`config.mk`:
```
export PLATFORM = ihp-sg13g2
export DESIGN_NAME = div_issue_sequencer
export DESIGN_NICKNAME = d
export VERILOG_FILES = /design/src/rtl/div_seq_pkg.sv /design/src/rtl/div_req_fifo.sv /design/src/rtl/div_issue_sequencer.sv
export SDC_FILE = /design/constraint.sdc
export NUM_CORES = 1
export LEC_CHECK = 0
export BUFFER_PORTS_ARGS = -buffer_cell sg13g2_buf_4
export CAP_MARGIN = 20
export CORE_MARGIN = 22
export CORE_UTILIZATION = 49
export CTS_BUF_LIST = sg13g2_buf_4 sg13g2_buf_8
export CTS_CLUSTER_DIAMETER = 40
export DETAILED_ROUTE_END_ITERATION = 16
export PLACE_DENSITY = 0.82
export SKIP_LAST_GASP = 1
export SYNTH_ARGS = -nofsm -noshare
export SYNTH_HDL_FRONTEND = slang
export SYNTH_SLANG_ARGS = --single-unit
```
`constraint.sdc`:
```
create_clock -name clk -period 2.5 [get_ports clk]
set_input_delay 0 -clock clk [delete_from_list [all_inputs] [get_ports clk]]
set_output_delay 0 -clock clk [all_outputs]
set_load 0.05 [all_outputs]
```
`src/rtl/div_seq_pkg.sv`:
```
// Shared types and constants for the divide issue sequencer and its request FIFO.
package div_seq_pkg;

  typedef enum logic [2:0] {
    S_IDLE,
    S_DISPATCH,
    S_BUSY,
    S_RESULT,
    S_DRAIN
  } div_seq_state_t;

  localparam logic [31:0] DIV_OVF_DIVIDEND = 32'h8000_0000;
  localparam logic [31:0] DIV_ZERO_Q       = 32'hFFFF_FFFF;

  // Tag field width carried in the request struct; bounds the top's TAG_W.
  localparam int DIV_TAG_W = 5;

  typedef struct packed {
    logic                 signed_op;
    logic [31:0]          rs1;
    logic [31:0]          rs2;
    logic [DIV_TAG_W-1:0] tag;
  } div_req_t;

  function automatic logic [31:0] abs32(input logic [31:0] x);
    return x[31] ? (~x + 32'd1) : x;
  endfunction

endpackage

```
`src/rtl/div_req_fifo.sv`:
```
// Request FIFO for the divide sequencer; extra pointer MSB separates full from empty.
module div_req_fifo
  import div_seq_pkg::*;
#(
  parameter int DEPTH = 2
) (
  input  logic     clk,
  input  logic     reset_n,
  input  logic     clear,
  input  logic     push,
  input  logic     pop,
  input  div_req_t din,
  output div_req_t dout,
  output logic     full,
  output logic     empty
);
  localparam int AW = $clog2(DEPTH);

  div_req_t   mem [DEPTH];
  logic [AW:0] wptr, rptr;

  assign empty = (wptr == rptr);
  assign full  = (wptr[AW] != rptr[AW]) && (wptr[AW-1:0] == rptr[AW-1:0]);
  assign dout  = mem[rptr[AW-1:0]];

  always_ff @(posedge clk) begin
    if (!reset_n || clear) begin
      wptr <= '0;
      rptr <= '0;
    end else begin
      if (push && !full) begin
        mem[wptr[AW-1:0]] <= din;
        wptr <= wptr + 1'b1;
      end
      if (pop && !empty) rptr <= rptr + 1'b1;
    end
  end

endmodule

```
`src/rtl/div_issue_sequencer.sv`:
```
// Queues DIV/REMU ops, short-circuits special cases, sequences the iterative divider
// and returns results to the CDB; drains an in-flight divide on flush.
module div_issue_sequencer
  import div_seq_pkg::*;
#(
  parameter int DEPTH = 2,
  parameter int TAG_W = DIV_TAG_W
) (
  input  logic             clk,
  input  logic             reset_n,
  input  logic             iss_valid,
  output logic             iss_ready,
  input  logic             iss_signed,
  input  logic [31:0]      iss_rs1,
  input  logic [31:0]      iss_rs2,
  input  logic [TAG_W-1:0] iss_tag,
  input  logic             flush,
  output logic             dv_valid_in,
  output logic             dv_div,
  output logic [31:0]      dv_dividend,
  output logic [31:0]      dv_divisor,
  input  logic             dv_ready,
  input  logic             dv_valid_out,
  input  logic [31:0]      dv_result,
  output logic             dv_yumi,
  output logic             cdb_req,
  output logic [TAG_W-1:0] cdb_tag,
  output logic [31:0]      cdb_value,
  input  logic             cdb_gnt,
  output logic             busy
);

  div_seq_state_t state;
  div_req_t       cur, head, push_req;
  logic [31:0]    res;
  logic           full, empty, push, pop;
  logic           special;
  logic [31:0]    spec_val, mag1, mag2;

  assign push_req = '{signed_op: iss_signed, rs1: iss_rs1, rs2: iss_rs2,
                      tag: DIV_TAG_W'(iss_tag)};

  assign iss_ready = !full && (state != S_DRAIN);
  assign push      = iss_valid && iss_ready && !flush;
  assign pop       = (state == S_IDLE) && !empty && !flush;

  div_req_fifo #(.DEPTH(DEPTH)) u_fifo (
    .clk     (clk),
    .reset_n (reset_n),
    .clear   (flush),
    .push    (push),
    .pop     (pop),
    .din     (push_req),
    .dout    (head),
    .full    (full),
    .empty   (empty)
  );

  // Cases the divider would early-out on are answered here instead.
  always_comb begin
    mag1     = cur.signed_op ? abs32(cur.rs1) : cur.rs1;
    mag2     = cur.signed_op ? abs32(cur.rs2) : cur.rs2;
    special  = 1'b1;
    spec_val = '0;
    if (cur.rs2 == 32'd0)
      spec_val = cur.signed_op ? DIV_ZERO_Q : cur.rs1;
    else if (cur.signed_op && cur.rs1 == DIV_OVF_DIVIDEND && cur.rs2 == 32'hFFFF_FFFF)
      spec_val = DIV_OVF_DIVIDEND;
    else if (mag2 > mag1)
      spec_val = cur.signed_op ? 32'd0 : cur.rs1;
    else
      special = 1'b0;
  end

  assign dv_valid_in = (state == S_DISPATCH) && !special && dv_ready && !flush;
  assign dv_div      = cur.signed_op;
  assign dv_dividend = cur.rs1;
  assign dv_divisor  = cur.rs2;
  assign dv_yumi     = ((state == S_BUSY) || (state == S_DRAIN)) && dv_valid_out;
  assign cdb_req     = (state == S_RESULT) && !flush;
  assign cdb_tag     = TAG_W'(cur.tag);
  assign cdb_value   = res;
  assign busy        = (state != S_IDLE) || !empty;

  always_ff @(posedge clk) begin
    if (!reset_n) begin
      state <= S_IDLE;
      cur   <= '0;
      res   <= '0;
    end else begin
      case (state)
        S_IDLE: if (pop) begin
          cur   <= head;
          state <= S_DISPATCH;
        end
        S_DISPATCH: begin
          if (flush) state <= S_IDLE;
          else if (special) begin
            res   <= spec_val;
            state <= S_RESULT;
          end else if (dv_ready) state <= S_BUSY;
        end
        S_BUSY: begin
          // A result arriving with flush is consumed and dropped; no drain needed.
          if (dv_valid_out) begin
            if (!flush) res <= dv_result;
            state <= flush ? S_IDLE : S_RESULT;
          end else if (flush) state <= S_DRAIN;
        end
        S_RESULT: if (flush || cdb_gnt) state <= S_IDLE;
        S_DRAIN:  if (dv_valid_out) state <= S_IDLE;
        default:  state <= S_IDLE;
      endcase
    end
  end

endmodule

```
`ihp-sg13g2_excerpts/config.mk`:
```
# From ihp-sg13g2/config.mk (excerpt)
# A value set with ?= is a default, which the design's own settings replace.
export DONT_USE_CELLS += \
sg13g2_lgcp_1 \
sg13g2_sighold \
sg13g2_slgcp_1 \
sg13g2_dfrbp_2
export CORE_MARGIN ?= 17.5
export PLACE_DENSITY ?= 0.65
export MIN_ROUTING_LAYER    ?= Metal2
export MAX_ROUTING_LAYER    ?= Metal5
```
`ihp-sg13g2_excerpts/tech.lef`:
```
# From ihp-sg13g2/lef/sg13g2_tech.lef (excerpt)
LAYER Metal2
  TYPE ROUTING ;
  DIRECTION VERTICAL ;
  PITCH 0.48 ;
  WIDTH 0.20 ;
END Metal2
LAYER Metal3
  TYPE ROUTING ;
  DIRECTION HORIZONTAL ;
  PITCH 0.42 ;
  WIDTH 0.20 ;
END Metal3
LAYER Metal4
  TYPE ROUTING ;
  DIRECTION VERTICAL ;
  PITCH 0.48 ;
  WIDTH 0.20 ;
END Metal4
LAYER Metal5
  TYPE ROUTING ;
  DIRECTION HORIZONTAL ;
  PITCH 0.42 ;
  WIDTH 0.20 ;
END Metal5
# From ihp-sg13g2/lef/sg13g2_stdcell.lef (excerpt)
SITE CoreSite
  CLASS CORE ;
  SIZE 0.48 BY 3.78 ;
END CoreSite
```
`ihp-sg13g2_excerpts/setRC.tcl`:
```
# From ihp-sg13g2/setRC.tcl (excerpt)
# Resistance in kohm and capacitance in pF, per um of wire. Final timing uses extracted values instead.
set_layer_rc -layer Metal2 -resistance 2.53519E-03 -capacitance 1.69121E-04
set_layer_rc -layer Metal3 -resistance 1.54329E-03 -capacitance 1.82832E-04
set_layer_rc -layer Metal4 -resistance 6.31424E-04 -capacitance 1.66454E-04
set_layer_rc -layer Metal5 -resistance 6.84051E-04 -capacitance 8.57431E-05
set_wire_rc -signal -resistance 2.07259E-03 -capacitance 1.73072E-04
set_wire_rc -clock -resistance 2.48603E-03 -capacitance 1.44812E-04
```
`ihp-sg13g2_excerpts/cells.lib`:
```
/* Excerpt of the cell library that the flow read, with its values unchanged. It holds, for a
   selection of cell families, the type with the most total area after synthesis of run 1. It also
   covers part of the worst setup path after layout of run 1. Some of that path's arcs have their
   delay table, with only the index points near the path's slews and loads. Where several tables fit
   an arc's edges, the slowest sets its delay; tables that set no delay on this path are left out.
   The other tables are samples, cut to their first index points. Everything else is left out. */
/* ihp-sg13g2/lib/sg13g2_stdcell_typ_1p20V_25C.lib */
library (sg13g2_stdcell_typ_1p20V_25C) {
  delay_model : table_lookup;
  capacitive_load_unit (1,pf);
  leakage_power_unit : "1pW";
  time_unit : "1ns";
  voltage_unit : "1V";
  input_threshold_pct_fall : 50;
  input_threshold_pct_rise : 50;
  nom_temperature : 25;
  nom_voltage : 1.2;
  output_threshold_pct_fall : 50;
  output_threshold_pct_rise : 50;
  slew_lower_threshold_pct_fall : 20;
  slew_lower_threshold_pct_rise : 20;
  slew_upper_threshold_pct_fall : 80;
  slew_upper_threshold_pct_rise : 80;
  operating_conditions (sg13g2_stdcell_typ_1p20V_25C) {
    process : 1;
    temperature : 25;
    voltage : 1.2;
  }
  power_lut_template (POWER_7x7ds1) {
    variable_1 : input_transition_time;
    variable_2 : total_output_net_capacitance;
  }
  lu_table_template (TIMING_DELAY_7x7ds1) {
    variable_1 : input_net_transition;
    variable_2 : total_output_net_capacitance;
  }
  power_lut_template (passive_POWER_7x1ds1) {
    variable_1 : input_transition_time;
  }
  cell (sg13g2_a21o_1) {
    area : 12.7008;
    pin (X) {
      direction : "output";
      function : "((A1*A2)+B1)";
      timing () {
        related_pin : "A2";
        timing_sense : positive_unate;
        timing_type : combinational;
        when : "!B1";
        cell_rise (TIMING_DELAY_7x7ds1) {
          index_1 ("0.0966, 0.174, 0.3294");
          index_2 ("0.001, 0.0234");
          values ( \
            "0.117911, 0.188922", \
            "0.142171, 0.214277", \
            "0.17877, 0.252846" \
          );
        }
      }
    }
    pin (A1) {
      direction : "input";
      capacitance : 0.00271758;
    }
    pin (A2) {
      direction : "input";
      capacitance : 0.00280734;
    }
    pin (B1) {
      direction : "input";
      capacitance : 0.00263163;
    }
  }
  cell (sg13g2_a21oi_1) {
    area : 9.072;
    cell_leakage_power : 114.477;
    pin (Y) {
      direction : "output";
      function : "!((A1*A2)+B1)";
    }
    pin (A1) {
      direction : "input";
      capacitance : 0.00301392;
    }
    pin (A2) {
      direction : "input";
      capacitance : 0.00304949;
    }
    pin (B1) {
      direction : "input";
      capacitance : 0.00287829;
    }
  }
  cell (sg13g2_buf_1) {
    area : 7.2576;
    cell_leakage_power : 110.317;
    pin (X) {
      direction : "output";
      function : "A";
      timing () {
        related_pin : "A";
        timing_sense : positive_unate;
        timing_type : combinational;
        cell_fall (TIMING_DELAY_7x7ds1) {
          index_1 ("0.0186, 0.0966");
          index_2 ("0.001, 0.0234");
          values ( \
            "0.0526983, 0.107891", \
            "0.0854813, 0.142136" \
          );
        }
      }
    }
    pin (A) {
      direction : "input";
      capacitance : 0.00226339;
    }
  }
  cell (sg13g2_dfrbpq_1) {
    area : 48.9888;
    cell_leakage_power : 510.516;
    pin (Q) {
      direction : "output";
      function : "IQ";
    }
    pin (CLK) {
      direction : "input";
      capacitance : 0.00276968;
      internal_power () {
        rise_power (passive_POWER_7x1ds1) {
          index_1 ("0.0186, 0.0966");
          values ( \
            "0.0110468, 0.0106605" \
          );
        }
      }
    }
    pin (D) {
      direction : "input";
      capacitance : 0.00141962;
    }
    pin (RESET_B) {
      direction : "input";
      capacitance : 0.00508666;
    }
    ff (IQ,IQN) {
      clear : "RESET_B'";
      clocked_on : "CLK";
      next_state : "D";
    }
  }
  cell (sg13g2_mux2_1) {
    area : 18.144;
    cell_leakage_power : 246.339;
    pin (X) {
      direction : "output";
      function : "(!S*A0)+(S*A1)";
      internal_power () {
        related_pin : "S";
        rise_power (POWER_7x7ds1) {
          index_1 ("0.0186, 0.0966, 0.174");
          index_2 ("0.001, 0.0234");
          values ( \
            "0.00907677, 0.00945737", \
            "0.00898543, 0.00934673", \
            "0.00895423, 0.00924473" \
          );
        }
      }
    }
    pin (A0) {
      direction : "input";
      capacitance : 0.00278055;
    }
    pin (A1) {
      direction : "input";
      capacitance : 0.00288461;
    }
    pin (S) {
      direction : "input";
      capacitance : 0.00505031;
    }
  }
  cell (sg13g2_nor2_1) {
    area : 7.2576;
    cell_leakage_power : 82.9235;
    pin (Y) {
      direction : "output";
      function : "!(A+B)";
    }
    pin (A) {
      direction : "input";
      capacitance : 0.00304068;
    }
    pin (B) {
      direction : "input";
      capacitance : 0.00291906;
    }
  }
  cell (sg13g2_o21ai_1) {
    area : 9.072;
    pin (Y) {
      direction : "output";
      function : "!((A1+A2)*B1)";
      timing () {
        related_pin : "A2";
        timing_sense : negative_unate;
        timing_type : combinational;
        cell_fall (TIMING_DELAY_7x7ds1) {
          index_1 ("0.0186, 0.0966, 0.174, 0.3294");
          index_2 ("0.001, 0.0234");
          values ( \
            "0.0393224, 0.133673", \
            "0.0625656, 0.168741", \
            "0.0752713, 0.197652", \
            "0.0903018, 0.244209" \
          );
        }
      }
    }
    pin (A1) {
      direction : "input";
      capacitance : 0.00337155;
    }
    pin (A2) {
      direction : "input";
      capacitance : 0.0033406;
    }
    pin (B1) {
      direction : "input";
      capacitance : 0.00320963;
    }
  }
  cell (sg13g2_xor2_1) {
    area : 14.5152;
    pin (X) {
      direction : "output";
      function : "(A^B)";
      timing () {
        related_pin : "B";
        timing_sense : non_unate;
        timing_type : combinational;
        cell_rise (TIMING_DELAY_7x7ds1) {
          index_1 ("0.0186, 0.0966, 0.174");
          index_2 ("0.001, 0.0234");
          values ( \
            "0.0503842, 0.183117", \
            "0.0767082, 0.215298", \
            "0.0917659, 0.242442" \
          );
        }
      }
    }
    pin (A) {
      direction : "input";
      capacitance : 0.00574527;
    }
    pin (B) {
      direction : "input";
      capacitance : 0.00513561;
    }
  }
}
```
### Word level (Yosys, flattened, before mapping)

Memory sizes are Yosys's and may differ from the RTL's. A register that Yosys moved wholly into a read port is not among the register bits.
Index checks and enable logic that the tools add are counted.

| word-level totals | value |
|---|---|
| memories | 1 |
| logic and storage cells | 93 |
| bits in registers | 39 |
| memory bits (writable) | 140 |
| output and inout bits | 107 |

| cells by class | value |
|---|---|
| $lt $le $gt $ge | 1 |
| $add $sub $neg | 4 |
| reduce and logical (&&, ||, !) cells | 32 |
| multiplexer cells | 30 |
| equal/unequal tests | 19 |
| bitwise operators | 2 |

Memory list:

| name | words | bits a word | read ports | clocked after memory_dff | wr ports | line | RTL |
|---|---|---|---|---|---|---|---|
| u_fifo.mem | 2 | 70 | 1 | 1 | 1 | div_req_fifo.sv:19 | `div_req_t mem [DEPTH];` |

Operators by type and width:

| operator | number |
|---|---|
| 32-bit 2-to-1 mux | 13 |
| 32-bit by 1-bit adder with 32-bit output, second input constant | 2 |
| 32-bit equality test, second input constant | 2 |
| 32-bit NOT | 2 |
| 32-bit one-hot mux with 2 select lines | 1 |
| 32-bit greater-than comparator | 1 |
| 32-bit logical NOT | 1 |
| 3-bit 2-to-1 mux | 8 |
| 1-bit logical AND | 15 |
| 3-bit one-hot mux with 5 select lines | 1 |
| 2-bit inequality test, second input constant | 5 |
| 5-bit AND reduction | 2 |
| 3-bit by 2-bit equality test with 1-bit output, second input constant | 2 |
| 1-bit logical NOT | 6 |
| 1-bit 2-to-1 mux | 6 |
| 3-bit inequality test, second input constant | 2 |
| 2-bit by 1-bit adder with 2-bit output, second input constant | 2 |
| 1-bit logical OR | 4 |
| 2-bit by 1-bit inequality test with 1-bit output, second input constant | 2 |
| 4-bit inequality test, second input constant | 1 |
| 3-bit by 1-bit equality test with 1-bit output, second input constant | 1 |
| 3-bit equality test, second input constant | 1 |
| 3-bit logical NOT | 1 |
| 3-bit nonzero test | 1 |
| 6 further kinds | 6 |

### Logic depth before layout (Yosys ltp)

Gate-level depths: netlist of run 1.

| depth | value |
|---|---|
| word-level depth | 12 |
| depth in mapped cells | 21 |
| gate-level depth less buffers | 13 |

### Cells and area by module

Synthesis of run 1 repeated with hierarchy kept, for this count alone.

| unflattened totals | value |
|---|---|
| cells, all modules | 1660 |
| area, all modules | 28056.1 µm² |

By module, submodules not included:

| module | instances | area an instance (µm²) | cells an instance |
|---|---|---|---|
| div_issue_sequencer | 1 | 16030.3 | 1250 |
| div_req_fifo | 1 | 12025.8 | 410 |

### Worst setup path after synthesis of run 1

OpenSTA, ideal clock, no wires.

| timing | value |
|---|---|
| path type | reg-to-output |
| from | reg cur (netlist bit dv_divisor[1]) |
| to | out dv_valid_in |
| arrival | 2815 ps |
| stages on the path, launching flop included | 16 |
| slack | -315 ps |
| buffers on the path | 4 |
| cell sequence | dfrbpq_1 > buf_4 > nor4_1 > buf_4 > and4_1 > buf_4 > a21oi_1 > xnor2_1 > a22oi_1 > nand4_1 > or4_1 > or4_1 > nor3_1 > a221oi_1 > buf_2 > nor4_1 |

| between the ends | value |
|---|---|
| longest elaborated chain between the ends | 12 |

RTL lines:

| element | line | RTL |
|---|---|---|
| start, declared | div_issue_sequencer.sv:34 | `div_req_t cur, head, push_req;` |
| start signal, assigned | div_issue_sequencer.sv:88 | `cur <= '0;` |
| start signal, assigned | div_issue_sequencer.sv:93 | `cur <= head;` |
| 32-bit NOT | div_seq_pkg.sv:26 | `return x[31] ? (~x + 32'd1) : x;` |
| 32-bit by 1-bit adder with 32-bit output | div_seq_pkg.sv:26 |  |
| 32-bit 2-to-1 mux | div_seq_pkg.sv:26 |  |
| 32-bit 2-to-1 mux | div_issue_sequencer.sv:62 | `mag2 = cur.signed_op ? abs32(cur.rs2) : cur.rs2;` |
| 32-bit greater-than comparator | div_issue_sequencer.sv:69 | `else if (mag2 > mag1)` |
| 1-bit 2-to-1 mux | div_issue_sequencer.sv:69 |  |
| 1-bit 2-to-1 mux | div_issue_sequencer.sv:67 | `else if (cur.signed_op && cur.rs1 == DIV_OVF_DIVIDEND && cur.rs2 == 32'hFFFF_FFFF)` |
| 1-bit 2-to-1 mux (*) | div_issue_sequencer.sv:65 | `if (cur.rs2 == 32'd0)` |
| 1-bit logical NOT (*) | div_issue_sequencer.sv:75 | `assign dv_valid_in = (state == S_DISPATCH) && !special && dv_ready && !flush;` |
| 1-bit logical AND (*) (3 in a row) | div_issue_sequencer.sv:75 |  |
| end, declared | div_issue_sequencer.sv:18 | `output logic dv_valid_in,` |

Mark *: on every way between the ends. The rest lies on a longest branch, timed or not.

### Worst setup path after layout of run 1

| timing | value |
|---|---|
| from | reg cur (netlist bit dv_dividend[0]) |
| to | reg res[1], in the netlist cdb_value[1] |

| between the ends | value |
|---|---|
| longest elaborated chain between the ends | 11 |

RTL lines:

| element | line | RTL |
|---|---|---|
| 32-bit NOT | div_seq_pkg.sv:26 |  |
| 32-bit by 1-bit adder with 32-bit output | div_seq_pkg.sv:26 |  |
| 32-bit 2-to-1 mux | div_seq_pkg.sv:26 |  |
| 32-bit 2-to-1 mux | div_issue_sequencer.sv:61 | `mag1 = cur.signed_op ? abs32(cur.rs1) : cur.rs1;` |
| 32-bit greater-than comparator | div_issue_sequencer.sv:69 |  |
| 32-bit 2-to-1 mux | div_issue_sequencer.sv:69 |  |
| 32-bit 2-to-1 mux | div_issue_sequencer.sv:67 |  |
| 32-bit 2-to-1 mux | div_issue_sequencer.sv:65 |  |
| 32-bit 2-to-1 mux | div_issue_sequencer.sv:98 | `else if (special) begin` |
| 32-bit 2-to-1 mux | div_issue_sequencer.sv:97 | `if (flush) state <= S_IDLE;` |
| 32-bit one-hot mux with 2 select lines | div_issue_sequencer.sv:91 | `case (state)` |
| end signal, assigned | div_issue_sequencer.sv:99 | `res <= spec_val;` |
| end signal, assigned | div_issue_sequencer.sv:106 | `if (!flush) res <= dv_result;` |
| end, declared | div_issue_sequencer.sv:35 | `logic [31:0] res;` |

Parallel ways exist; a longest one is shown, timed or not. The select of a mux whose other input is x is not followed.
A chain may end at the register's enable or synchronous reset.

### Cells and area after synthesis of run 1, for the excerpt's cell types

Instances and area:

| library cell | number | area of all instances (µm²) |
|---|---|---|
| dfrbpq_1 | 249 | 12198.2 |
| mux2_1 | 151 | 2739.7 |
| a21oi_1 | 200 | 1814.4 |
| nor2_1 | 240 | 1741.8 |
| buf_1 | 145 | 1052.4 |
| o21ai_1 | 88 | 798.3 |
| a21o_1 | 40 | 508.0 |
| xor2_1 | 20 | 290.3 |
| types not in the excerpt (28) | 656 | 6975.1 |
| all cells | 1789 | 28118.3 |

### Slew, load and delay along the final worst setup path of run 1

With extracted wires. A load is pins plus wire; the timer also models wire resistance, so a delay can differ from the table's value at that load.

| launch | value |
|---|---|
| path type | reg-to-reg |
| launch clock arrival | 0.2918 ns |

Arc by arc:

| library cell | pins | edges | input wire delay (ns) | slew at the input (ns) | load (pF) | arc delay (ns) | output arrival (ns) |
|---|---|---|---|---|---|---|---|
| dfrbpq_2 | CLK -> Q | rise -> fall | 0.0000 | 0.0287 | 0.0147 | 0.1902 | 0.4820 |
| nor4_2 | A -> Y | fall -> rise | 0.0002 | 0.0356 | 0.0191 | 0.2253 | 0.7075 |
| buf_1 | A -> X | rise -> rise | 0.0004 | 0.2122 | 0.0108 | 0.1406 | 0.8485 |
| buf_2 | A -> X | rise -> rise | 0.0001 | 0.0573 | 0.0089 | 0.0868 | 0.9355 |
| and4_2 | A -> X | rise -> rise | 0.0001 | 0.0309 | 0.0223 | 0.1934 | 1.1289 |
| a21oi_2 | A1 -> Y | rise -> fall | 0.0005 | 0.0778 | 0.0118 | 0.0827 | 1.2120 |
| buf_1 | A -> X | fall -> fall | 0.0001 | 0.0644 | 0.0070 | 0.0870 | 1.2991 |
| xor2_1 | B -> X | fall -> rise | 0.0001 | 0.0320 | 0.0122 | 0.1216 | 1.4208 |
| a21o_1 | A2 -> X | rise -> rise | 0.0001 | 0.1310 | 0.0057 | 0.1438 | 1.5647 |
| o21ai_1 | A2 -> Y | rise -> fall | 0.0001 | 0.0391 | 0.0049 | 0.0623 | 1.6270 |
| or4_1 | D -> X | fall -> fall | 0.0001 | 0.0550 | 0.0133 | 0.2002 | 1.8273 |
| nor4_2 | A -> Y | fall -> rise | 0.0002 | 0.0744 | 0.0048 | 0.1523 | 1.9798 |
| a221oi_1 | A2 -> Y | rise -> fall | 0.0000 | 0.1051 | 0.0074 | 0.1210 | 2.1008 |
| a221oi_1 | A2 -> Y | fall -> rise | 0.0001 | 0.1066 | 0.0200 | 0.3223 | 2.4232 |
| o21ai_1 | A2 -> Y | rise -> fall | 0.0006 | 0.3057 | 0.0048 | 0.1135 | 2.5372 |
| buf_2 | A -> X | fall -> fall | 0.0000 | 0.0718 | 0.0326 | 0.1284 | 2.6656 |
| buf_8 | A -> X | fall -> fall | 0.0005 | 0.0626 | 0.0858 | 0.1122 | 2.7784 |
| buf_8 | A -> X | fall -> fall | 0.0027 | 0.0483 | 0.0195 | 0.0837 | 2.8647 |
| a21o_1 | B1 -> X | fall -> fall | 0.0001 | 0.0236 | 0.0086 | 0.1143 | 2.9791 |
| a21oi_1 | A1 -> Y | fall -> rise | 0.0001 | 0.0427 | 0.0064 | 0.0871 | 3.0663 |

| end of the path | value |
|---|---|
| arrival | 3.0663 ns |
| data required time | 2.6670 ns |
| slack | -0.3994 ns |

==> tab_implementation.tex, run 1 <==
\begin{tabular}{lr}
\hline
Metric & Value \\
\hline
\multicolumn{2}{l}{\textbf{Finish}} \\
\quad Total area of multi-input combinational cells & around 14000 um\^{}2 \\
\quad Layout fillers & 2588 \\
\quad Final antenna diode count & 0 \\
\quad Sequential cell area & between 10000 and 15000 um\^{}2 \\
\quad Area delta synth->final & 39.2\% \\
\quad Number of nets in the layout & 2788 \\
\quad Share of final-layout standard cells stronger than drive strength 1 & 19.2\% \\
\quad Cell Count, Final, Fillers Out & 2720 \\
\multicolumn{2}{l}{\textbf{Clocking}} \\
\quad H-tree levels & 3 \\
\quad Cts bufs inserted & 59 \\
\quad Clock transition at the registers of the reported paths & 0.03 ns \\
\quad Clock insertion delay at the later pin of the skew report & 0.31 ns \\
\quad Clock tree from TritonCTS & done \\
\quad Number of clock sinks seen by CTS & 249 \\
\quad Clock Tree Buf Depth & 3 \\
\quad Buffer cell driving the clock tree root & sg13g2\_buf\_8 \\
\multicolumn{2}{l}{\textbf{Timing}} \\
\quad Clk\_skew & between 0.015 and 0.02 ns \\
\quad Time the final worst path needs with I/O delays and setup & between 2 and 3 ns \\
\quad Setup repair after global routing missed its margin & yes \\
\quad Ratio of final minimum period to clock period & 116\% \\
\quad Smallest hold slack & 0.0347 ns \\
\quad Hold violation count in the final report & 0 \\
\quad Max-slew violations & 0 \\
\quad Max-fanout violation count & 0 \\
\quad Total negative slack & -12.74 ns \\
\quad Setup Viol. Count Final & 35 \\
\quad Least-Margin Pin Slew & 0.367 ns \\
\quad Rel. slew slack & 85.4\% \\
\quad PnR worst setup slack & -0.399 ns \\
\quad Max Fclk & 345 MHz \\
\multicolumn{2}{l}{\textbf{Route}} \\
\quad Number of optimization iterations in the first detailed-route pass & 5 \\
\quad Routed wl Metal4 & 6800 um \\
\quad Number of DRC violations after detailed routing & 0 \\
\quad Routed length per instance & about 28 um \\
\quad Iteration-0 DRC count of the detailed router & 1319 \\
\quad Detail Route Metal3 WL & about 31000 um \\
\quad Detailed-route via count & 16356 \\
\quad Antenna Nets Post-Route & 0 \\
\quad Metal2 layer wirelength in the final routing & around 38000 um \\
\quad Drt total wl & 75500 um \\
\quad Via density per instance & 6.01 \\
\multicolumn{2}{l}{\textbf{Global route}} \\
\quad Initial antenna violation count & 0 \\
\quad Wire length of the first global-routing pass & 112000 um \\
\quad Via count of the first global-routing pass & 15687 \\
\quad Total routing usage reported by global routing & 11.9\% \\
\quad Largest net degree at the start of global routing & 9 \\
\quad Congestion Overflow GR & 0 \\
\multicolumn{2}{l}{\textbf{Synthesis}} \\
\quad Sequential element share of the synthesized area & 43.4\% \\
\quad Combinational family with the most area after synthesis & simple AND/OR/NAND/NOR gates \\
\quad Simple-gate portion of the synthesized area & 21.0\% \\
\quad Mapped Cells & 1789 \\
\quad Unique cell type count in the Yosys netlist & 36 \\
\quad Avg Cell Area, Syn & $\sim$16 um\^{}2 \\
\quad Xor/xnor cell area share of the yosys netlist & 2.74\% \\
\quad Multiplexer share of the synthesized area & 9.74\% \\
\quad Synth Warn \# & 1 \\
\quad Count of state elements after synthesis & between 200 and 250 \\
\quad Compound-gate portion of the synthesized area & 15.3\% \\
\quad Post-synth design cell area & 28100 um\^{}2 \\
\multicolumn{2}{l}{\textbf{Die}} \\
\quad Initial core utilization & between 40 and 50\% \\
\quad DIE WIDTH & 284 um \\
\quad Std-Cell Core Area & 56900 um\^{}2 \\
\quad Die extent in y & approximately 280 um \\
\quad Number of primary I/O pins & 216 \\
\quad Tap cells & 0 \\
\quad Number of rows in the core area & 63 \\
\quad Die area & 80400 um\^{}2 \\
\multicolumn{2}{l}{\textbf{Place}} \\
\quad Placed cell count & 2486 \\
\quad Worst setup slack after placement & -0.378 ns \\
\quad Port Buf Inserts & 215 \\
\quad Half-perimeter wire length after placement & 59400 um \\
\quad Routability cong. & a little under 0.6 \\
\multicolumn{2}{l}{\textbf{Power}} \\
\quad Worst vdd rail ir drop & about 16 mV \\
\quad Overall power after layout & around 15 mW \\
\quad Lkg Pwr & roughly 1400 nW \\
\quad Power Dens Cells & 373 nW/um\^{}2 \\
\multicolumn{2}{l}{\textbf{Job}} \\
\quad Maximum Capacitance Violations & 0 \\
\multicolumn{2}{l}{\textbf{Worst setup path}} \\
\quad Class of the most critical setup path & flip-flop to flip-flop \\
\quad Maximum fanout count along the critical path & 5 \\
\quad Data arrival time of the critical path & 3.07 ns \\
\quad Endpoint kind of the worst setup timing path & flip-flop \\
\quad Type of origin of the critical path & flip-flop \\
\quad Worst path required time & about 2.7 ns \\
\multicolumn{2}{l}{\textbf{Min path}} \\
\quad Hold WC Path Type & input port to flip-flop \\
\multicolumn{2}{l}{\textbf{Run status}} \\
\quad Run status & finished with violations \\
\quad Violated checks & negative setup slack \\
\hline
\end{tabular}
-- layout by cell type (no fill, tap or decap), types with 8 or more instances in the layout --
| master | instances |
|---|---|
| sg13g2_dfrbpq_1 | 215 |
| sg13g2_nor2_1 | 237 |
| sg13g2_and4_1 | 8 |
| sg13g2_nand2_1 | 62 |
| sg13g2_inv_1 | 47 |
| sg13g2_inv_4 | 11 |
| sg13g2_or2_1 | 19 |
| sg13g2_buf_8 | 94 |
| sg13g2_buf_16 | 8 |
| sg13g2_a22oi_1 | 33 |
| sg13g2_a21o_1 | 40 |
| sg13g2_xnor2_1 | 33 |
| sg13g2_dfrbpq_2 | 34 |
| sg13g2_buf_4 | 225 |
| sg13g2_nor2b_1 | 9 |
| sg13g2_tiehi | 249 |
| sg13g2_a21oi_2 | 33 |
| sg13g2_buf_1 | 401 |
| sg13g2_nand2_2 | 24 |
| sg13g2_a221oi_1 | 37 |
| sg13g2_nor3_1 | 34 |
| sg13g2_dlygate4sd3_1 | 85 |
| sg13g2_and3_1 | 8 |
| sg13g2_mux2_1 | 151 |
| sg13g2_buf_2 | 54 |
| sg13g2_or3_1 | 12 |
| sg13g2_or4_1 | 14 |
| sg13g2_and2_1 | 87 |
| sg13g2_nor4_1 | 15 |
| sg13g2_nor4_2 | 17 |
| sg13g2_a21oi_1 | 187 |
| sg13g2_nand3_1 | 31 |
| sg13g2_nand2b_1 | 34 |
| sg13g2_nand4_1 | 36 |
| sg13g2_xor2_1 | 20 |
| sg13g2_inv_2 | 10 |
| sg13g2_o21ai_1 | 88 |
-- state kept, by name (all words and copies together) (netlist names) --
name         count
cdb_tag          5
cdb_value       32
dv_div           1
dv_dividend     32
dv_divisor      32
state            3
u_fifo.mem     140
u_fifo.rptr      2
u_fifo.wptr      2
-- power breakdown --
group | total [mW] | switching [mW] | internal [mW]
clock network | 3.53 | 1.32 | 2.21
logic | 4.49 | 2.36 | 2.13
registers | 6.59 | 0.274 | 6.32
total | 14.6 | 3.96 | 10.7
-- worst max-delay path: stages (launching register included) --
cell             delay, ns
sg13g2_dfrbpq_2       0.19
sg13g2_nor4_2         0.23
sg13g2_buf_1          0.14
sg13g2_buf_2          0.09
sg13g2_and4_2         0.19
sg13g2_a21oi_2        0.08
sg13g2_buf_1          0.09
sg13g2_xor2_1         0.12
sg13g2_a21o_1         0.14
sg13g2_o21ai_1        0.06
sg13g2_or4_1          0.20
sg13g2_nor4_2         0.15
sg13g2_a221oi_1       0.12
sg13g2_a221oi_1       0.32
sg13g2_o21ai_1        0.11
sg13g2_buf_2          0.13
sg13g2_buf_8          0.11
sg13g2_buf_8          0.08
sg13g2_a21o_1         0.11
sg13g2_a21oi_1        0.09
-- cell usage after synthesis --
| library cell | n | area (um^2) |
|---|---|---|
| sg13g2_dfrbpq_1 | 249 | 12200 |
| sg13g2_xor2_1 | 20 | 290 |
| sg13g2_buf_8 | 11 | 259 |
| sg13g2_or4_1 | 14 | 203 |
| sg13g2_inv_1 | 39 | 212 |
| sg13g2_tiehi | 1 | 7.26 |
| sg13g2_a21o_1 | 40 | 508 |
| sg13g2_or3_1 | 12 | 152 |
| sg13g2_nor2b_1 | 10 | 90.7 |
| sg13g2_a22oi_1 | 33 | 358 |
| sg13g2_nand2b_1 | 34 | 308 |
| sg13g2_xnor2_1 | 33 | 479 |
| sg13g2_nor2_1 | 240 | 1740 |
| sg13g2_nand2_1 | 85 | 617 |
| sg13g2_nor3_1 | 37 | 336 |
| sg13g2_and4_1 | 9 | 131 |
| sg13g2_or2_1 | 19 | 172 |
| sg13g2_nand3_1 | 31 | 281 |
| sg13g2_a221oi_1 | 37 | 537 |
| sg13g2_o21ai_1 | 88 | 798 |
| sg13g2_buf_1 | 145 | 1050 |
| sg13g2_buf_2 | 36 | 327 |
| sg13g2_and3_1 | 8 | 102 |
| sg13g2_nand2_2 | 1 | 10.9 |
| sg13g2_nand4_1 | 36 | 392 |
| sg13g2_nand3b_1 | 5 | 63.5 |
| sg13g2_nor2_2 | 2 | 21.8 |
| sg13g2_a21oi_2 | 20 | 290 |
| sg13g2_and2_1 | 88 | 798 |
| sg13g2_mux2_1 | 151 | 2740 |
| sg13g2_nor4_1 | 22 | 240 |
| sg13g2_buf_4 | 20 | 290 |
| sg13g2_nor4_2 | 10 | 218 |
| sg13g2_a21oi_1 | 200 | 1810 |
| sg13g2_nor3_2 | 2 | 32.7 |
| sg13g2_buf_16 | 1 | 45.4 |
-- kinds of logic after synthesis --
logic type             count (synthesis)
AO/OA/AOI/OAI                        418
XOR/XNOR                              53
buffers and inverters                252
flip-flops                           249
multiplexers                         151
other                                  1
AND/OR/NAND/NOR                      665
-- area by class of cell --
cell class                 instances  area share, %
timing repair buffer             794           22.8
clock inverter                    29          0.603
multi-input combinational       1287           35.8
inverter                          39          0.542
sequential                       249           31.3
tie                              249           4.62
clock buffer                      73           4.40
-- worst paths after layout --
kind | start | to | slack [ns] | depth (start not counted)
worst min-delay path | dv_result[5] | cdb_value[5] | 0.03 | 4
worst max-delay path | dv_dividend[0] | cdb_value[1] | -0.40 | 19
worst max register to register | dv_dividend[0] | cdb_value[1] | -0.40 | 19
worst min register to register | cdb_value[16] | cdb_value[16] | 0.30 | 2
-- routing by layer --
| layer | GRT usage, % | vias to the layer above | share of wire (%) |
|---|---|---|---|
| Metal5 | 0 | - | 0.17 |
| Metal4 | 0.904 | 13 | 9.0 |
| Metal3 | 17.5 | 924 | 41 |
| Metal2 | 30.6 | 7432 | 50 |
| Metal1 | - | 7987 | - |
-- metrics by stage --
step                area, um^2  util [%]
floorplan                30400         -
CTS                      38600      67.8
global route             39100      68.8
detailed placement       34900      61.3
finish                   39100      68.8
global placement         34900      61.3
-- what timing repair did --
item | CTS | global route
hold buffers | 79 | 6
endpoints found under the hold margin | 152 | 6
setup endpoints to repair | 35 | 35
setup buffers | 24 | 26
gates resized for setup | 36 | 37
pin swaps | 47 | 55
Note: power is estimated with default switching activity, not from simulation.
==> run 2: changes to the inputs <==
--- a/config.mk
+++ b/config.mk
@@ -5,14 +5,14 @@
 export SDC_FILE = /design/constraint.sdc
 export NUM_CORES = 1
 export LEC_CHECK = 0
+export ABC_AREA = 1
 export BUFFER_PORTS_ARGS = -buffer_cell sg13g2_buf_4
 export CAP_MARGIN = 20
-export CORE_MARGIN = 22
 export CORE_UTILIZATION = 49
 export CTS_BUF_LIST = sg13g2_buf_4 sg13g2_buf_8
 export CTS_CLUSTER_DIAMETER = 40
 export DETAILED_ROUTE_END_ITERATION = 16
-export PLACE_DENSITY = 0.82
+export PLACE_DENSITY = 0.83
 export SKIP_LAST_GASP = 1
 export SYNTH_ARGS = -nofsm -noshare
 export SYNTH_HDL_FRONTEND = slang
==> tab_implementation.tex, run 2 <==
\begin{tabular}{lr}
\hline
Metric & Value \\
\hline
\multicolumn{2}{l}{\textbf{Min path}} \\
\quad Hold WC Path Type & input port to flip-flop \\
\quad Endpoint with the worst hold slack & cdb\_value[7] \\
\quad Hold Path Depth & 5 \\
\quad Hold Crit Start & dv\_result[7] \\
\multicolumn{2}{l}{\textbf{Clocking}} \\
\quad Clock Tree Buf Depth & 3 \\
\quad H-tree levels & 3 \\
\quad Number of clock sinks seen by CTS & 249 \\
\quad Clock insertion delay at the later pin of the skew report & 0.30 ns \\
\quad Clock transition at the registers of the reported paths & 0.03 ns \\
\quad Clock tree from TritonCTS & done \\
\quad Cts bufs inserted & 59 \\
\quad Buffer cell driving the clock tree root & sg13g2\_buf\_8 \\
\multicolumn{2}{l}{\textbf{Worst setup path}} \\
\quad Worst reg-to-reg setup slack & -0.37 ns \\
\quad Length in cells of the worst reg-to-reg path & 30 \\
\quad Most common cell on crit path & sg13g2\_nand2\_2 \\
\quad Cell with the biggest individual delay on the critical path & sg13g2\_dfrbpq\_2 \\
\quad Type of origin of the critical path & flip-flop \\
\quad Worst R2R End & cdb\_value[11] \\
\quad Worst path required time & 2.67 ns \\
\quad Maximum fanout count along the critical path & 7 \\
\quad Class of the most critical setup path & flip-flop to flip-flop \\
\quad Data arrival time of the critical path & 3.05 ns \\
\quad Reg-to-reg critical path startpoint & dv\_dividend[1] \\
\quad CP peak stage delay & 0.18 ns \\
\quad Endpoint kind of the worst setup timing path & flip-flop \\
\multicolumn{2}{l}{\textbf{Timing}} \\
\quad Total negative slack & -11.91 ns \\
\quad Max Fclk & 348 MHz \\
\quad Max-fanout violation count & 0 \\
\quad Clk\_skew & 0.0155 ns \\
\quad Rel. slew slack & 80.3\% \\
\quad PnR worst setup slack & -0.373 ns \\
\quad Hold violation count in the final report & 0 \\
\quad Max-slew violations & 0 \\
\quad Setup Viol. Count Final & 36 \\
\quad Least-Margin Pin Slew & just under 0.5 ns \\
\quad Time the final worst path needs with I/O delays and setup & 2.87 ns \\
\quad Ratio of final minimum period to clock period & 115\% \\
\quad Smallest hold slack & 0.0136 ns \\
\quad Setup repair after global routing missed its margin & yes \\
\multicolumn{2}{l}{\textbf{Die}} \\
\quad Die area & 67200 um\^{}2 \\
\quad Die extent in y & 259 um \\
\quad Number of rows in the core area & between 50 and 60 \\
\quad DIE WIDTH & about 260 um \\
\quad Number of primary I/O pins & 216 \\
\quad Initial core utilization & between 50\% and 60\% \\
\quad Tap cells & 0 \\
\quad Std-Cell Core Area & between 40000 and 50000 um\^{}2 \\
\multicolumn{2}{l}{\textbf{Route}} \\
\quad Antenna Nets Post-Route & 0 \\
\quad Detailed-route via count & 14224 \\
\quad Routed length per instance & 24.8 um \\
\quad Number of DRC violations after detailed routing & 0 \\
\quad Number of optimization iterations in the first detailed-route pass & 4 \\
\quad Drt total wl & between 60000 and 70000 um \\
\quad Via density per instance & between 5 and 6 \\
\quad Iteration-0 DRC count of the detailed router & 951 \\
\multicolumn{2}{l}{\textbf{Synthesis}} \\
\quad Avg Cell Area, Syn & 14.1 um\^{}2 \\
\quad Count of state elements after synthesis & 249 \\
\quad Post-synth design cell area & 24600 um\^{}2 \\
\quad Unique cell type count in the Yosys netlist & 32 \\
\quad Most frequently used flop master after synthesis & sg13g2\_dfrbpq\_1 \\
\quad Sequential element share of the synthesized area & 49.5\% \\
\quad Main area contributors after synthesis & sg13g2\_dfrbpq\_1 50\%, sg13g2\_nand2\_1 12\%, sg13g2\_o21ai\_1 6.0\% \\
\quad Cell accounting for the most synthesized area & sg13g2\_dfrbpq\_1 \\
\quad Count leader, synth & sg13g2\_nand2\_1 \\
\quad Synth Warn \# & 1 \\
\quad Area share of the leading cell type in the synthesized netlist & 49.5\% \\
\quad Mapped Cells & between 1500 and 2000 \\
\quad Post-synth top cells & 422 x sg13g2\_nand2\_1, 249 x sg13g2\_dfrbpq\_1, 198 x sg13g2\_inv\_1 \\
\multicolumn{2}{l}{\textbf{Finish}} \\
\quad Layout fillers & 2210 \\
\quad Number of nets in the layout & 2635 \\
\quad Commonest cells after routing, fill and taps aside & 377 x sg13g2\_nand2\_1, 249 x sg13g2\_tiehi, 244 x sg13g2\_dfrbpq\_1 \\
\quad Final Cell Area & 34700 um\^{}2 \\
\quad Final antenna diode count & 0 \\
\quad Most common cell after layout, fill and taps aside & sg13g2\_nand2\_1 \\
\quad Final core occ & between 70\% and 80\% \\
\quad Number of flip-flops in the largest register & 140 \\
\quad Area delta synth->final & 41.0\% \\
\quad Share of final-layout standard cells stronger than drive strength 1 & 18.9\% \\
\quad Cell Count, Final, Fillers Out & 2568 \\
\multicolumn{2}{l}{\textbf{Global route}} \\
\quad Total routing usage reported by global routing & 12.2\% \\
\quad Congestion Overflow GR & 0 \\
\quad Initial antenna violation count & 0 \\
\quad Via count of the first global-routing pass & 14016 \\
\quad Largest net degree at the start of global routing & 9 \\
\quad Wire length of the first global-routing pass & $\sim$96000 um \\
\multicolumn{2}{l}{\textbf{Power}} \\
\quad Lkg Pwr & approximately 1200 nW \\
\quad Power Dens Cells & roughly 390 nW/um\^{}2 \\
\quad Overall power after layout & around 13 mW \\
\quad Worst vdd rail ir drop & 13.5 mV \\
\multicolumn{2}{l}{\textbf{Place}} \\
\quad Half-perimeter wire length after placement & roughly 49000 um \\
\quad Placed cell count & $\sim$2300 \\
\quad Standard cell area after detailed placement & approximately 31000 um\^{}2 \\
\quad Worst setup slack after placement & -0.259 ns \\
\quad Port Buf Inserts & 215 \\
\quad Routability cong. & roughly 0.55 \\
\multicolumn{2}{l}{\textbf{Job}} \\
\quad Maximum Capacitance Violations & 0 \\
\multicolumn{2}{l}{\textbf{Run status}} \\
\quad Run status & finished with violations \\
\quad Violated checks & negative setup slack \\
\hline
\end{tabular}
[run 2: cell types whose count changed in the layout (fill, tap and decap cells not counted), sizes merged, moves of 25 or more]
cell   before  now
a21oi     220   91
nor4       32    7
buf       782  563
and2       88    2
inv        68  231
nand2      86  453
o21ai      88  162
mux2      151    0
nand3      31   93
nor2      242  158
a21o       40    0
nor2b      10   44
[run 2: worst max-delay path by stage]
stage,start,to,slack [ns],cells past startpoint
6_report,dv_dividend[1],cdb_value[11],-0.37,30
5_1_grt,dv_dividend[1],cdb_value[11],-0.59,30
4_1_cts,dv_dividend[1],dv_valid_in,-0.20,22
3_5_place_dp,dv_dividend[0],cdb_value[2],-0.26,22
3_3_place_gp,dv_dividend[0],cdb_value[22],-0.12,24
2_1_floorplan,dv_dividend[0],state[0],-0.12,22
[run 2: repair_timing]
action	4_1_cts	5_1_grt
hold buffers	85	0
gates resized for setup	34	75
pin swaps	23	27
endpoints found under the setup margin	36	36
endpoints found under the hold margin	160	0
setup buffers	20	16
[run 2: routing by layer]
layer	GRT usage (%)	wire [um]	vias up
Metal1	-	-	7200
Metal2	31.1	32900	6439
Metal3	18.1	26400	581
Metal4	0.909	4350	4
Metal5	0	13	-
[run 2: final cells by class]
cell class	instances	area [um^2]	area share [%]
Clock buffer	73	1720	4.96
Inverter	201	1100	3.17
Timing Repair Buffer	575	6860	19.8
Tie cell	249	1810	5.20
Multi-Input combinational cell	1191	10700	30.9
Sequential cell	249	12200	35.2
Clock inverter	30	279	0.805
[run 2: report_power, final]
group	internal [mW]	switching, mW
registers	6.51	0.318
clock network	2.23	1.37
logic	1.34	1.63
total	10.1	3.32
[run 2: kinds of logic after synthesis]
group	count (synthesis)	share of synthesized area [%]
flip-flops	249	49.5
XOR/XNOR	49	2.89
other	1	0.0295
AO/OA/AOI/OAI	327	13.1
AND/OR/NAND/NOR	815	26.4
buffers and inverters	302	8.08
[run 2: worst max-delay path: cells and delay by family, from the launching register on]
| kind | cells | cell delay (ns) |
|---|---|---|
| flip-flops | 1 | 0.18 |
| AND/OR/NAND/NOR | 23 | 1.79 |
| buffers and inverters | 7 | 0.75 |
